==> src/rtl/pc_seq_pkg.sv <==
// Shared types and constants for the fetch PC sequencer.
// Latency: n/a (types, constants and one pure helper function only).
// Backpressure: n/a.
package pc_seq_pkg;

  typedef enum logic [1:0] {
    ST_BOOT = 2'd0,
    ST_RUN  = 2'd1,
    ST_HALT = 2'd2
  } pc_state_e;

  localparam logic [31:0] PC_RESET_VEC = 32'h0000_0000;
  localparam logic [31:0] PC_TRAP_VEC  = 32'h0000_0100;
  localparam logic [31:0] PC_STEP      = 32'd4;

  // Fetch addresses are word aligned; the low two bits of any target are dropped.
  function automatic logic [31:0] align_pc(input logic [31:0] addr);
    return {addr[31:2], 2'b00};
  endfunction

endpackage

==> src/rtl/pc_sequencer_if.sv <==
// Control/status bundle between the pipeline control logic and the PC sequencer.
// Latency: n/a (wires only).
// Backpressure: stall_i holds the PC; there is no valid/ready on this bundle.
// Ports: master drives stall/branch/trap/halt/resume requests and observes PC,
//        next PC, fetch_valid, flush, state and redirect count; slave is the sequencer.
interface pc_sequencer_if;
  import pc_seq_pkg::*;

  logic        stall_i;
  logic        br_taken_i;
  logic [31:0] br_target_i;
  logic        trap_i;
  logic        halt_i;
  logic        resume_i;

  logic [31:0] pc_o;
  logic [31:0] pc_next_o;
  logic        fetch_valid_o;
  logic        flush_o;
  pc_state_e   state_o;
  logic [15:0] redirect_cnt_o;

  modport master (
    output stall_i, br_taken_i, br_target_i, trap_i, halt_i, resume_i,
    input  pc_o, pc_next_o, fetch_valid_o, flush_o, state_o, redirect_cnt_o
  );

  modport slave (
    input  stall_i, br_taken_i, br_target_i, trap_i, halt_i, resume_i,
    output pc_o, pc_next_o, fetch_valid_o, flush_o, state_o, redirect_cnt_o
  );

endinterface

==> src/rtl/pc_pend_buf.sv <==
// One-entry buffer holding a redirect target that could not be applied yet.
// Latency: written value visible on dout/valid one cycle after wr.
// Backpressure: none; a new wr overwrites the held target, clr wins over wr.
// Ports: clk, rst (async active-high), wr/din load, clr empties, valid/dout show content.
module pc_pend_buf (
  input  logic        clk,
  input  logic        rst,
  input  logic        wr,
  input  logic        clr,
  input  logic [31:0] din,
  output logic        valid,
  output logic [31:0] dout
);

  always_ff @(posedge clk or posedge rst) begin
    if (rst) begin
      valid <= 1'b0;
      dout  <= 32'h0;
    end else if (clr) begin
      valid <= 1'b0;
    end else if (wr) begin
      valid <= 1'b1;
      dout  <= din;
    end
  end

endmodule

==> src/rtl/pc_sequencer.sv <==
// Fetch PC sequencer: BOOT/RUN/HALT FSM with trap, branch and deferred-branch redirects.
// Latency: redirects and sequential steps show on pc_o one cycle after the request.
// Backpressure: stall_i holds the PC; branches seen while stalled or halted are deferred.
// Ports: clk, rst (async active-high), bus (slave modport of pc_sequencer_if).
module pc_sequencer
  import pc_seq_pkg::*;
#(
  parameter logic [31:0] RESET_VEC = PC_RESET_VEC,
  parameter logic [31:0] TRAP_VEC  = PC_TRAP_VEC
) (
  input  logic          clk,
  input  logic          rst,
  pc_sequencer_if.slave bus
);

  pc_state_e   state_q, state_d;
  logic [31:0] pc_q, pc_d;
  logic [15:0] cnt_q, cnt_d;
  logic        flush_q;
  logic        fetch_valid_q;

  logic        redirect;
  logic        pend_wr;
  logic        pend_clr;
  logic        pend_valid;
  logic [31:0] pend_dout;
  logic [31:0] br_tgt;

  assign br_tgt = align_pc(bus.br_target_i);

  pc_pend_buf u_pend (
    .clk   (clk),
    .rst   (rst),
    .wr    (pend_wr),
    .clr   (pend_clr),
    .din   (br_tgt),
    .valid (pend_valid),
    .dout  (pend_dout)
  );

  always_comb begin
    state_d  = state_q;
    pc_d     = pc_q;
    redirect = 1'b0;
    pend_wr  = 1'b0;
    pend_clr = 1'b0;

    if (bus.trap_i) begin
      // Trap overrides everything, in every state, stalled or not.
      state_d  = ST_RUN;
      pc_d     = TRAP_VEC;
      redirect = 1'b1;
      pend_clr = 1'b1;
    end else begin
      case (state_q)
        ST_BOOT: begin
          // Reset vector is fetched for exactly one cycle; an early branch is kept.
          state_d = ST_RUN;
          pend_wr = bus.br_taken_i;
        end
        ST_HALT: begin
          if (bus.resume_i) state_d = ST_RUN;
          pend_wr = bus.br_taken_i;
        end
        ST_RUN: begin
          if (bus.halt_i) begin
            state_d = ST_HALT;
          end else if (bus.br_taken_i && !bus.stall_i) begin
            // A fresh branch supersedes any deferred one.
            pc_d     = br_tgt;
            redirect = 1'b1;
            pend_clr = 1'b1;
          end else if (pend_valid && !bus.stall_i) begin
            pc_d     = pend_dout;
            redirect = 1'b1;
            pend_clr = 1'b1;
          end else if (bus.stall_i) begin
            pend_wr = bus.br_taken_i;
          end else begin
            pc_d = pc_q + PC_STEP;
          end
        end
        default: begin
          state_d = ST_BOOT;
          pc_d    = RESET_VEC;
        end
      endcase
    end

    cnt_d = (redirect && (cnt_q != 16'hFFFF)) ? cnt_q + 16'd1 : cnt_q;
  end

  always_ff @(posedge clk or posedge rst) begin
    if (rst) begin
      state_q       <= ST_BOOT;
      pc_q          <= RESET_VEC;
      cnt_q         <= 16'h0;
      flush_q       <= 1'b0;
      fetch_valid_q <= 1'b0;
    end else begin
      state_q       <= state_d;
      pc_q          <= pc_d;
      cnt_q         <= cnt_d;
      flush_q       <= redirect;
      fetch_valid_q <= (state_d == ST_RUN);
    end
  end

  assign bus.pc_o           = pc_q;
  assign bus.pc_next_o      = pc_d;
  assign bus.fetch_valid_o  = fetch_valid_q;
  assign bus.flush_o        = flush_q;
  assign bus.state_o        = state_q;
  assign bus.redirect_cnt_o = cnt_q;

endmodule

==> src/flat_wrapper.sv <==
// flat-port wrapper written by rule: the top's interface ports become plain ports
module pc_sequencer_flat import pc_seq_pkg::*;
#(
  parameter logic [31:0] RESET_VEC = PC_RESET_VEC,
  parameter logic [31:0] TRAP_VEC  = PC_TRAP_VEC
)
  (clk, rst, bus_stall_i, bus_br_taken_i, bus_br_target_i, bus_trap_i, bus_halt_i, bus_resume_i, bus_pc_o, bus_pc_next_o, bus_fetch_valid_o, bus_flush_o, bus_state_o, bus_redirect_cnt_o);
  pc_sequencer_if bus_i ();
  input  logic clk;
  input  logic rst;
  input wire logic [$bits(bus_i.stall_i)-1:0] bus_stall_i;
  input wire logic [$bits(bus_i.br_taken_i)-1:0] bus_br_taken_i;
  input wire logic [$bits(bus_i.br_target_i)-1:0] bus_br_target_i;
  input wire logic [$bits(bus_i.trap_i)-1:0] bus_trap_i;
  input wire logic [$bits(bus_i.halt_i)-1:0] bus_halt_i;
  input wire logic [$bits(bus_i.resume_i)-1:0] bus_resume_i;
  output wire logic [$bits(bus_i.pc_o)-1:0] bus_pc_o;
  output wire logic [$bits(bus_i.pc_next_o)-1:0] bus_pc_next_o;
  output wire logic [$bits(bus_i.fetch_valid_o)-1:0] bus_fetch_valid_o;
  output wire logic [$bits(bus_i.flush_o)-1:0] bus_flush_o;
  output wire logic [$bits(bus_i.state_o)-1:0] bus_state_o;
  output wire logic [$bits(bus_i.redirect_cnt_o)-1:0] bus_redirect_cnt_o;
  assign bus_i.stall_i = bus_stall_i;
  assign bus_i.br_taken_i = bus_br_taken_i;
  assign bus_i.br_target_i = bus_br_target_i;
  assign bus_i.trap_i = bus_trap_i;
  assign bus_i.halt_i = bus_halt_i;
  assign bus_i.resume_i = bus_resume_i;
  assign bus_pc_o = bus_i.pc_o;
  assign bus_pc_next_o = bus_i.pc_next_o;
  assign bus_fetch_valid_o = bus_i.fetch_valid_o;
  assign bus_flush_o = bus_i.flush_o;
  assign bus_state_o = bus_i.state_o;
  assign bus_redirect_cnt_o = bus_i.redirect_cnt_o;
  pc_sequencer #(.RESET_VEC(RESET_VEC), .TRAP_VEC(TRAP_VEC)) u_core (.clk(clk), .rst(rst), .bus(bus_i));
endmodule
==> config.mk <==
export PLATFORM = asap7
export DESIGN_NAME = pc_sequencer_flat
export DESIGN_NICKNAME = d
export VERILOG_FILES = /design/src/rtl/pc_seq_pkg.sv /design/src/rtl/pc_sequencer_if.sv /design/src/rtl/pc_pend_buf.sv /design/src/rtl/pc_sequencer.sv /design/src/flat_wrapper.sv
export SDC_FILE = /design/constraint.sdc
export NUM_CORES = 1
export LEC_CHECK = 0
export CORE_ASPECT_RATIO = 1.75
export CORE_MARGIN = 1.2
export CORE_UTILIZATION = 40
export CORNER = WC
export DETAILED_ROUTE_END_ITERATION = 8
export DONT_BUFFER_PORTS = 1
export PLACE_DENSITY = 0.66
export SYNTH_ARGS = -nofsm -noshare
export SYNTH_HDL_FRONTEND = slang
export SYNTH_HIERARCHICAL = 1
export SYNTH_MINIMUM_KEEP_SIZE = 0
export SYNTH_SLANG_ARGS = --single-unit
==> constraint.sdc <==
# times in ps, capacitances in fF
create_clock -name clk -period 825 [get_ports clk]
set_input_delay 41.25 -clock clk [delete_from_list [all_inputs] [get_ports clk]]
set_output_delay 41.25 -clock clk [all_outputs]
set_load 1 [all_outputs]
==> After elaboration in Yosys (flattened, before gate mapping) <==
Index checks and enable logic that the tools add are counted.
{ "word_totals": {"input_bits": 39, "elab_cells": 45, "output_inout_bits": 84, "register_bits": 83} }
{ "classes": {"bitwise": 1, "n_mux": 23, "n_reduce_logical": 8, "n_addsub": 2, "eq_ne": 4} }
{ "ops": {"columns": ["op", "n"], "rows": [
  ["32-bit 2-to-1 mux", 5],
  ["32-bit case mux with 2 select lines", 1],
  ["32-bit by 3-bit adder with 32-bit output (second input constant)", 1],
  ["16-bit by 1-bit adder with 16-bit output (second input constant)", 1],
  ["16-bit inequality test (second input constant)", 1],
  ["1-bit 2-to-1 mux", 12],
  ["2-bit 2-to-1 mux", 3],
  ["2-bit case mux with 3 select lines", 1],
  ["2-bit by 1-bit equality test with 1-bit output (second input constant)", 2],
  ["1-bit logical AND", 3],
  ["2-bit equality test (second input constant)", 1],
  ["2-bit logical NOT", 1],
  ["1-bit case mux with 2 select lines", 1],
  ["2-bit AND reduction", 1],
  ["2-bit nonzero test", 1],
  ["2-bit OR reduction", 1],
  ["1-bit logical NOT", 1],
  ["1-bit NOT", 1]
]} }

==> Longest topological paths before layout <==
Gate-level depths: netlist of run 1.
{ "logic_depth": {"ltp_word": 9, "depth_mapped": 10, "mapped_depth_nobuf": 8} }

==> Modules after synthesis <==
The synthesis of run 1 kept the hierarchy.
{ "by_module_without_submodules": {"columns": ["mod", "area_per_inst_um2", "cells_each", "instances", "seq_area_each_um2"], "rows": [
  ["pc_sequencer", 58.728, 467, 1, 19.333],
  ["pc_pend_buf", 21.943, 145, 1, 12.510]
]} }

==> Worst setup path after synthesis of run 1 <==
No wires, ideal clock.
{ "synth_path": {"path_type": "reg2out", "from": "reg u_core.pc_q[3] (netlist: u_core/bus.pc_o[3])", "to": "out bus_pc_next_o[27]", "t_arrival_ps": 527.1, "slack_ps": 256.7, "t_required_ps": 783.8, "path_buffers": 2, "path_stages_with_launch": 9, "path_cell_list": "DFFASRHQNx1 OR5x1 BUFx6f OR4x1 BUFx6f OR3x2 AO221x1 AO21x1 AO33x2"} }
{ "synth_between": {"elab_chain_len": 7} }
{ "synth_rtl": {"columns": ["element", "line_no", "rtl"], "rows": [
  ["start, declared", "pc_sequencer.sv:17", "logic [31:0] pc_q, pc_d;"],
  ["start signal, assigned", "pc_sequencer.sv:102", "pc_q <= pc_d;"],
  ["32-bit by 3-bit adder with 32-bit output", "pc_sequencer.sv:80", "pc_d = pc_q + PC_STEP;"],
  ["32-bit 2-to-1 mux", "pc_sequencer.sv:77", "end else if (bus.stall_i) begin"],
  ["32-bit 2-to-1 mux", "pc_sequencer.sv:73", "end else if (pend_valid && !bus.stall_i) begin"],
  ["32-bit 2-to-1 mux", "pc_sequencer.sv:68", "end else if (bus.br_taken_i && !bus.stall_i) begin"],
  ["32-bit 2-to-1 mux", "pc_sequencer.sv:66", "if (bus.halt_i) begin"],
  ["32-bit case mux with 2 select lines", "pc_sequencer.sv:55", "case (state_q)"],
  ["32-bit 2-to-1 mux", "pc_sequencer.sv:48", "if (bus.trap_i) begin"],
  ["end, declared", "flat_wrapper.sv:18", "output wire logic [$bits(bus_i.pc_next_o)-1:0] bus_pc_next_o;"]
]} }
No other way between the ends.

==> Worst setup path after layout of run 1 <==
Same ends and word-level chain as after synthesis.

==> results of run 1 <==
==> stage by stage <==
step | hold WS, ps | total power, mW | worst slack [ps] | cell area, um2 | utilization (%)
floorplan | 56.3 | 0.182 | 257 | 84.3 | -
global placement | 33.5 | 0.187 | 187 | 83.8 | 42.1
detailed placement | 33.4 | 0.188 | 184 | 83.8 | 42.1
CTS | 0.221 | 0.254 | 68.5 | 89.2 | 44.8
global route | 0.0279 | 0.264 | 46.9 | 90.8 | 45.6
finish | 0.198 | 0.256 | 69.9 | 90.8 | 45.6
==> power by group through the flow <==
stage,clock network [mW],logic [mW],registers [mW]
after floorplan,0,0.0700,0.112
final,0.0635,0.0809,0.111
after global placement,0,0.0739,0.113
after global routing,0.0664,0.0851,0.112
after detailed placement,0,0.0748,0.113
after CTS,0.0639,0.0789,0.111
==> placed cells by master, fill, tap and decap left out, types with 9 or more instances in the layout <==
master,Yosys,layout
TIEHIx1,2,84
AND3x1,17,17
OR4x1,14,14
OA21x2,75,75
OAI21x1,13,13
AO32x1,10,10
NAND2x1,12,12
NOR2x1,9,9
AO221x1,16,16
INVx1,95,92
XNOR2x2,17,17
OR3x1,67,67
AO21x1,38,38
BUFx2,26,76
AND2x2,18,18
DFFASRHQNx1,84,84
OR2x2,14,14
OA211x2,27,27
BUFx4,3,9
==> area by class of cell <==
class	count	area, um2	area share, %
sequential	84	31.8	35.1
clock buffer	12	1.50	1.65
tie	86	3.76	4.14
clock inverter	4	0.350	0.385
inverter	97	4.34	4.79
tap	138	4.02	4.43
timing repair buffer	76	5.54	6.10
multi-input combinational	380	39.4	43.4
==> worst max path at each step <==
stage	start	endpoint	cells after the start
5_1_grt	u_core/bus.pc_o[3]	bus_pc_next_o[27]	6
2_1_floorplan	u_core/bus.pc_o[3]	bus_pc_next_o[27]	8
4_1_cts	u_core/bus.pc_o[3]	bus_pc_next_o[27]	6
3_5_place_dp	u_core/bus.pc_o[3]	bus_pc_next_o[27]	6
3_3_place_gp	u_core/bus.pc_o[3]	bus_pc_next_o[27]	6
6_report	u_core/bus.pc_o[3]	bus_pc_next_o[27]	6
==> sequential cells by signal, summed over array words and instances (netlist names) <==
register                   cells
u_core/bus.fetch_valid_o       1
u_core/bus.flush_o             1
u_core/bus.pc_o               32
u_core/bus.redirect_cnt_o     16
u_core/bus.state_o             1
u_core/u_pend/dout            32
u_core/u_pend/valid            1
==> repair_timing <==
action / 4_1_cts / 5_1_grt
hold endpoints to repair: 103 / 23
setup buffers: 0 / 0
hold buffers: 48 / 22
==> logic make-up (layout without fill, tap and decap cells) <==
logic type	after synthesis	count (layout)	synth area share, %
AO/OA/AOI/OAI	191	191	25.8
XOR/XNOR	18	18	3.60
AND/OR/NAND/NOR	171	171	19.5
flip-flops	84	84	39.5
other	3	86	0.163
buffers and inverters	145	189	11.5
==> worst max-delay path, cell delays in order, from the launching register on <==
cell and delay (ps):
DFFASRHQNx1 124, OR5x1 125, OR4x1 115, OR3x2 88
AO221x1 56, AO21x1 33, AO33x2 70
==> per-layer routing <==
metal	vias to the layer above	part of all wire [%]
M6	0	0
M4	106	12
M2	3688	29
M1	2279	-
M7	-	0
M3	530	54
M5	0	5.1
==> run summary, run 1 <==
Clock power frac -> 24.8%
IO Count -> 123
DRC -> 0
DRT M2 WL -> 699 um
M3 WL -> 1.30 mm
Seq cells post-synth -> 84
DRT Pass-1 Iters -> 4
CTS sink count -> 84
GPL Wtd Cong -> 0.578
CTS Buf Count -> 9
R2R Path End -> u_core/u_pend/dout[1]
DP Wirelength -> 1.67 mm
n_diodes -> 0
Rel. slew slack -> 11.3%
post-synthesis sequential area ratio -> 39.5%
unrepaired setup endpoints after global routing -> false
Main synth FF type -> DFFASRHQNx1
Post-CTS Resized -> 0
Synth-to-Final Area Change -> 12.5%
Synth Cell Area -> 80.7 um2
area leader, netlist -> DFFASRHQNx1
Routed M4 length -> 291 um
Setup Skew -> 8.17 ps
Seq pwr share -> 43.5%
Syn Area/Cell -> 0.132 um2
Max IR drop VDD -> 0.894 mV
starting density of the core -> 40.5%
Final setup viols -> 0
Setup CP Type -> flip-flop to primary output
reg2reg setup slack -> 172 ps
YS warnings -> 34
drt via density -> 7.53
Power Dens Cells -> 2820 nW/um2
Final min period -> 755 ps
Die Y-Extent -> 21.2 um
max-cap violation count -> 0
Chip Width -> 13.1 um
clock latency on the worst-skew pair -> 98 ps
DRT iter0 DRCs -> 124
top cells by area, synth -> DFFASRHQNx1 39%, OA21x2 9.5%, OR3x1 7.3%
Post-Synthesis Cells -> 612
Final Max Tran Viols -> 0
CTS tree -> built
period utilisation layout -> 91.5%
input/output buffers -> 0
GRT M2 Usage -> 18.2%
top-area cell type share of the netlist area -> 39.5%
GRT Max-Usage Layer -> M3
Hold Path Class -> input port to async pin
Peak Freq -> 1320 MHz
Finished Layout Cells -> 877
dpl cells -> 791
cell with the most instances after synthesis -> INVx1
FF-to-FF path depth -> 8
Setup TNS Final -> 0 ps
Req. time, crit path -> 784 ps
Synth top cells by count -> 95 x INVx1, 84 x DFFASRHQNx1, 75 x OA21x2, 67 x OR3x1, 38 x AO21x1
Switching Power -> 0.0869 mW
Hold Fails Final Rpt -> 0
internal power -> 0.168 mW
GR Util M4 -> 4.37%
nets@finish -> 773
largest net degree at the start of global routing -> 35
launch point of the worst reg-to-reg path -> u_core/u_pend/valid
GR Util All Layers -> 10.2%
vias in the first global route -> 6213
Net Sw Frac -> 34.0%
post-synth cell types -> 43
clock-pin slew on the worst setup and hold paths -> 41 ps
average routed wire per standard cell -> 2.75 um
critical path arrival -> 714 ps
row count -> 69
async set-reset flop share out of synthesis -> 100%
Fillers -> 1070
total number of vias -> 6603
CORE AREA -> 199 um2
root buffer cell -> BUFx4
drt total wl -> 2.41 mm
startpoint types -> flip-flop
M3 usage -> 22.8%
Tightest Pin Transition -> 284 ps
global-route wire length before repair -> 3.54 mm
CTS H-tree depth -> 3
CP max FO -> 10
GR Overflow Total -> 0
outcome -> finished clean
maximum buffer depth of the clock tree -> 2
Static Leak -> 862 nW
Gate power share -> 31.7%
Die ar. -> 278 um2
ratio of cells with drive above 1 in the final layout -> 34.9%
antenna-violating nets left -> 0
CP Capture Type -> primary output
Power figures use the tool's default switching activity.
==> run 2: changes to the inputs <==
--- a/config.mk
+++ b/config.mk
@@ -5,6 +5,7 @@
 export SDC_FILE = /design/constraint.sdc
 export NUM_CORES = 1
 export LEC_CHECK = 0
+export ABC_AREA = 1
 export CORE_ASPECT_RATIO = 1.75
 export CORE_MARGIN = 1.2
 export CORE_UTILIZATION = 40
==> run summary, run 2 <==
outcome -> finished clean
DRC -> 0
Synth-to-Final Area Change -> 9.60%
top cells by area, synth -> DFFASRHQNx1 29%, OAI21x1 11%, NAND3x2 8.3%
Setup TNS Final -> 0 ps
global-route wire length before repair -> 4.09 mm
async set-reset flop share out of synthesis -> 100%
Synth top cells by count -> 99 x OAI21x1, 92 x INVx1, 84 x DFFASRHQNx1, 64 x NAND2x1, 58 x AOI21x1
slowest stage delay, CP -> 125 ps
vias in the first global route -> 7017
Static Leak -> 1090 nW
commonest cells after routing, fill and taps aside -> 99 x OAI21x1, 87 x INVx1, 84 x DFFASRHQNx1, 84 x TIEHIx1, 79 x BUFx2
clock latency on the worst-skew pair -> 83 ps
cell with the most instances after synthesis -> OAI21x1
CTS sink count -> 84
period utilisation layout -> 76.4%
DRT Pass-1 Iters -> 4
YS warnings -> 34
antenna-violating nets left -> 0
Tightest Pin Transition -> 227 ps
Final min period -> 630 ps
Rel. slew slack -> 28.9%
GR Util All Layers -> 9.33%
Synth Cell Area -> 108 um2
DRT iter0 DRCs -> 92
Max IR drop VDD -> 0.914 mV
Req. time, crit path -> 877 ps
n_diodes -> 0
Post-Synthesis Cells -> 781
Setup Skew -> 6.09 ps
starting density of the core -> 40.5%
CP max-delay cell -> DFFASRHQNx1
unrepaired setup endpoints after global routing -> false
Final setup viols -> 0
GPL Wtd Cong -> 0.555
CP Capture Type -> flip-flop
DP Wirelength -> 1.93 mm
row count -> 80
Seq cells post-synth -> 84
Syn Area/Cell -> 0.139 um2
clock-pin slew on the worst setup and hold paths -> 26 ps
worst hold stages -> 3
drt total wl -> 2.75 mm
Hold Worst Slack -> 3.94 ps
IO Count -> 123
max-cap violation count -> 0
Hold Fails Final Rpt -> 0
CTS Buf Count -> 9
root buffer cell -> BUFx8
startpoint types -> flip-flop
input/output buffers -> 0
Die Y-Extent -> 24.2 um
Routed M4 length -> 272 um
CORE AREA -> 267 um2
nets@finish -> 946
Peak Freq -> 1590 MHz
DRT M2 WL -> 794 um
GR Overflow Total -> 0
Power Dens Cells -> 2650 nW/um2
top-area cell type share of the netlist area -> 29.4%
M3 WL -> 1.58 mm
post-synth cell types -> 40
crit-path cells -> INVx2 > NOR2x1 > INVx1 > OA21x2 > INVx3 > INVx11 > NAND3x2 > BUFx2 > NAND2x2
CTS H-tree depth -> 3
post-synthesis sequential area ratio -> 29.4%
FF-to-FF path depth -> 9
Chip Width -> 14.8 um
average routed wire per standard cell -> 2.56 um
critical path arrival -> 682 ps
total number of vias -> 7359
maximum buffer depth of the clock tree -> 2
CTS tree -> built
Die ar. -> 359 um2
CP max FO -> 33
post-CTS setup buffers -> 0
Final Max Tran Viols -> 0
ratio of cells with drive above 1 in the final layout -> 31.8%
area leader, netlist -> DFFASRHQNx1
Setup CP Type -> flip-flop to flip-flop
Hold Path Class -> input port to flip-flop
Main synth FF type -> DFFASRHQNx1
highest routed layer -> M5
largest net degree at the start of global routing -> 34
drt via density -> 6.86
most common cell after layout, fill and taps aside -> OAI21x1
-- run 2: cell type report --
class                           count  area (um2)
Clock buffer                       13        2.07
Clock inverter                      3       0.248
Fill cell                        1411         148
Inverter                          113        5.73
Multi-Input combinational cell    531        64.2
Sequential cell                    84        31.8
Tap cell                          160        4.67
Tie cell                           86        3.76
Timing Repair Buffer               82        6.14
-- run 2: kinds of logic (layout without fill, tap and decap cells) --
| logic type | Yosys count | in the layout | share of synthesized area [%] |
|---|---|---|---|
| compound gates | 265 | 265 | 26.6 |
| simple gates | 247 | 247 | 29.9 |
| buf+inv | 163 | 211 | 11.2 |
| flops | 84 | 84 | 29.4 |
| xor+xnor | 19 | 19 | 2.83 |
| other cells | 3 | 86 | 0.121 |
-- run 2: timing repair --
| action | in CTS | in global routing |
|---|---|---|
| hold buffers | 66 | 5 |
| setup endpoints to repair | 0 | 0 |
| hold endpoints to repair | 104 | 5 |
-- run 2: per-layer routing --
metal / track usage [%] / vias to the layer above
M7: 0 / -
M6: 0 / 0
M5: 3.19 / 0
M4: 4.07 / 80
M3: 22.0 / 369
M2: 15.7 / 4248
M1: - / 2662
-- run 2: power breakdown --
part	switching (mW)	internal (mW)
combinational	0.0761	0.0483
sequential	0.0156	0.0993
clock	0.0358	0.0385
total	0.128	0.186
-- run 2: worst max-delay path: cells and delay by family, from the launching register on --
| family | cells | cell delay, ps |
|---|---|---|
| AO/OA/AOI/OAI | 1 | 96 |
| AND/OR/NAND/NOR | 3 | 64 |
| flip-flops | 1 | 125 |
| buffers and inverters | 5 | 289 |
-- run 2: worst paths after layout --
check	slack [ps]	end	from
setup / recovery	195	u_core/u_pend/dout[23]	u_core/bus.state_o[1]
hold / removal	4	u_core/bus.pc_o[23]	bus_br_target_i[23]
setup reg to reg	195	u_core/u_pend/dout[23]	u_core/bus.state_o[1]
hold reg to reg	97	u_core/u_pend/dout[13]	u_core/u_pend/dout[13]
max in group asynchronous	662	u_core/bus.redirect_cnt_o[2]	rst
min in group asynchronous	8	u_core/bus.pc_o[11]	rst
-- run 2: stage by stage --
stage	setup slack [ps]	util, %	power (mW)	instances	area, um2
after CTS	203	44.3	0.316	1067	118
after floorplan	384	-	0.230	864	112
after global routing	171	44.4	0.326	1072	119
final	195	44.4	0.315	1072	119
after global placement	223	41.6	0.235	985	111
after detailed placement	220	41.6	0.236	985	111
==> run 3: changes to the inputs <==
--- a/config.mk
+++ b/config.mk
@@ -12,7 +12,7 @@
 export CORNER = WC
 export DETAILED_ROUTE_END_ITERATION = 8
 export DONT_BUFFER_PORTS = 1
-export PLACE_DENSITY = 0.66
+export PLACE_DENSITY = 0.68
 export SYNTH_ARGS = -nofsm -noshare
 export SYNTH_HDL_FRONTEND = slang
 export SYNTH_HIERARCHICAL = 1
==> constraint.sdc (replaced) <==
# times in ps, capacitances in fF
create_clock -name clk -period 568 [get_ports clk]
set_input_delay 28.4 -clock clk [delete_from_list [all_inputs] [get_ports clk]]
set_output_delay 28.4 -clock clk [all_outputs]
set_load 1 [all_outputs]
==> run summary, run 3 (synthesized netlist as in run 2, its figures left out) <==
DRT M2 WL -> 812 um
Final min period -> 544 ps
Rel. slew slack -> 18.3%
CTS tree -> built
commonest cells after routing, fill and taps aside -> 100 x BUFx2, 99 x OAI21x1, 88 x INVx1, 84 x DFFASRHQNx1, 84 x TIEHIx1
critical path arrival -> 515 ps
global-route wire length before repair -> 4.08 mm
Final Cell Area -> 121 um2
Net Sw Frac -> 41.2%
Synth-to-Final Area Change -> 11.9%
CORE AREA -> 267 um2
dpl cells -> 989
drt total wl -> 2.72 mm
drt via density -> 6.72
IO Count -> 123
Power Dens Cells -> 3810 nW/um2
nets@finish -> 974
CTS H-tree depth -> 3
startpoint types -> flip-flop
GPL Wtd Cong -> 0.550
most common cell after layout, fill and taps aside -> BUFx2
Fillers -> 1466
unrepaired setup endpoints after global routing -> false
DP Wirelength -> 1.93 mm
outcome -> finished clean
most frequent CP cell -> OA21x2
GR Overflow Total -> 0
Final Max Tran Viols -> 0
root buffer cell -> BUFx8
Max IR drop VDD -> 1.32 mV
vias in the first global route -> 7206
antenna-violating nets left -> 0
clock latency on the worst-skew pair -> 82 ps
CP max FO -> 29
Setup TNS Final -> 0 ps
Hold Fails Final Rpt -> 0
Die ar. -> 359 um2
DRC -> 0
GR Util All Layers -> 9.23%
max-cap violation count -> 0
total number of vias -> 7387
clock-pin slew on the worst setup and hold paths -> 28 ps
crit-path leading delay family -> buffers and inverters
slowest stage delay, CP -> 115 ps
Finished Layout Cells -> 1100
maximum buffer depth of the clock tree -> 2
crit-path cells -> INVx2 > NOR2x1 > BUFx2 > OA21x2 > OA21x2 > AO21x1 > AND2x2
Peak Freq -> 1840 MHz
M3 WL -> 1.51 mm
CP Capture Type -> primary output
Static Leak -> 1130 nW
Hold Path Class -> input port to flip-flop
DRT iter0 DRCs -> 69
Seq pwr share -> 36.2%
CTS sink count -> 84
Gate power share -> 40.9%
row count -> 80
internal power -> 0.270 mW
period utilisation layout -> 95.8%
Routed M4 length -> 306 um
largest net degree at the start of global routing -> 38
Setup Skew -> 5.22 ps
Die Y-Extent -> 24.2 um
average routed wire per standard cell -> 2.47 um
n_diodes -> 0
Setup CP Type -> flip-flop to primary output
Switching Power -> 0.190 mW
ratio of cells with drive above 1 in the final layout -> 33.8%
CP max-delay cell -> DFFASRHQNx1
Post-DP Area -> 112 um2
Req. time, crit path -> 540 ps
input/output buffers -> 0
Hold Worst Slack -> 4.09 ps
CTS Buf Count -> 9
Final setup viols -> 0
Tightest Pin Transition -> 262 ps
Buf/Inv on CP -> 2
Clock power frac -> 23.0%
DRT Pass-1 Iters -> 4
Chip Width -> 14.8 um
starting density of the core -> 40.5%
==> run 3: per-layer routing <==
metal	track usage (%)	vias to the layer above	share of wire, %
M3	21.2	382	55
M2	16.2	4211	30
M4	4.43	73	11
M6	0	0	0
M5	2.86	0	3.4
M7	0	-	0
M1	-	2721	-
==> run 3: power groups by stage <==
stage                     logic (mW)  clock network (mW)  registers (mW)
after CTS                      0.187               0.107           0.167
after global placement         0.172                   0           0.169
after detailed placement       0.174                   0           0.170
final                          0.189               0.106           0.167
after floorplan                0.168                   0           0.165
after global routing           0.199               0.112           0.168
==> run 3: final timing paths <==
path | slack [ps] | depth (start not counted) | startpoint | to
max | 24 | 7 | u_core/bus.state_o[1] | bus_pc_next_o[5]
min | 4 | 5 | bus_stall_i | u_core/bus.pc_o[20]
max in group asynchronous | 410 | 5 | rst | u_core/bus.pc_o[21]
max reg2reg | 39 | 8 | u_core/bus.state_o[1] | u_core/u_pend/dout[9]
min in group asynchronous | 20 | 4 | rst | u_core/bus.pc_o[10]
min reg2reg | 98 | 3 | u_core/u_pend/dout[7] | u_core/u_pend/dout[7]
==> run 3: layout make-up <==
type,instances,area (um2),share of cell area (%)
flip-flops and latches,84,31.8,26.3
inverters,113,5.74,4.74
well taps,160,4.67,3.85
multi-input cells,531,64.3,53.1
clock inverters,5,0.437,0.361
repair buffers,109,8.46,6.98
repair inverters,1,0.117,0.0963
clock buffers,11,1.82,1.50
tie cells,86,3.76,3.11
==> run 3: through the flow <==
stage	worst slack, ps	util (%)	total power [mW]
6_report	24.1	45.3	0.461
5_1_grt	0.0910	45.3	0.478
4_1_cts	4.07	45.1	0.461
3_5_place_dp	50.2	41.8	0.343
3_3_place_gp	56.8	41.8	0.341
2_1_floorplan	127	-	0.333
==> run 3: worst reg2reg max path, stage by stage, from the launching register on <==
cell	delay, ps
DFFASRHQNx1	121
INVx2	36
NOR2x1	25
INVx1	37
OA21x2	49
INVx3	63
INVx6	109
NAND3x2	39
NAND2x2	20
==> run 3: repair_timing <==
item	in CTS	in global routing
endpoints found under the hold margin	122	0
hold buffers	87	0
setup buffers	2	5
pin swaps	0	0
endpoints found under the setup margin	3	14
cloned	0	1
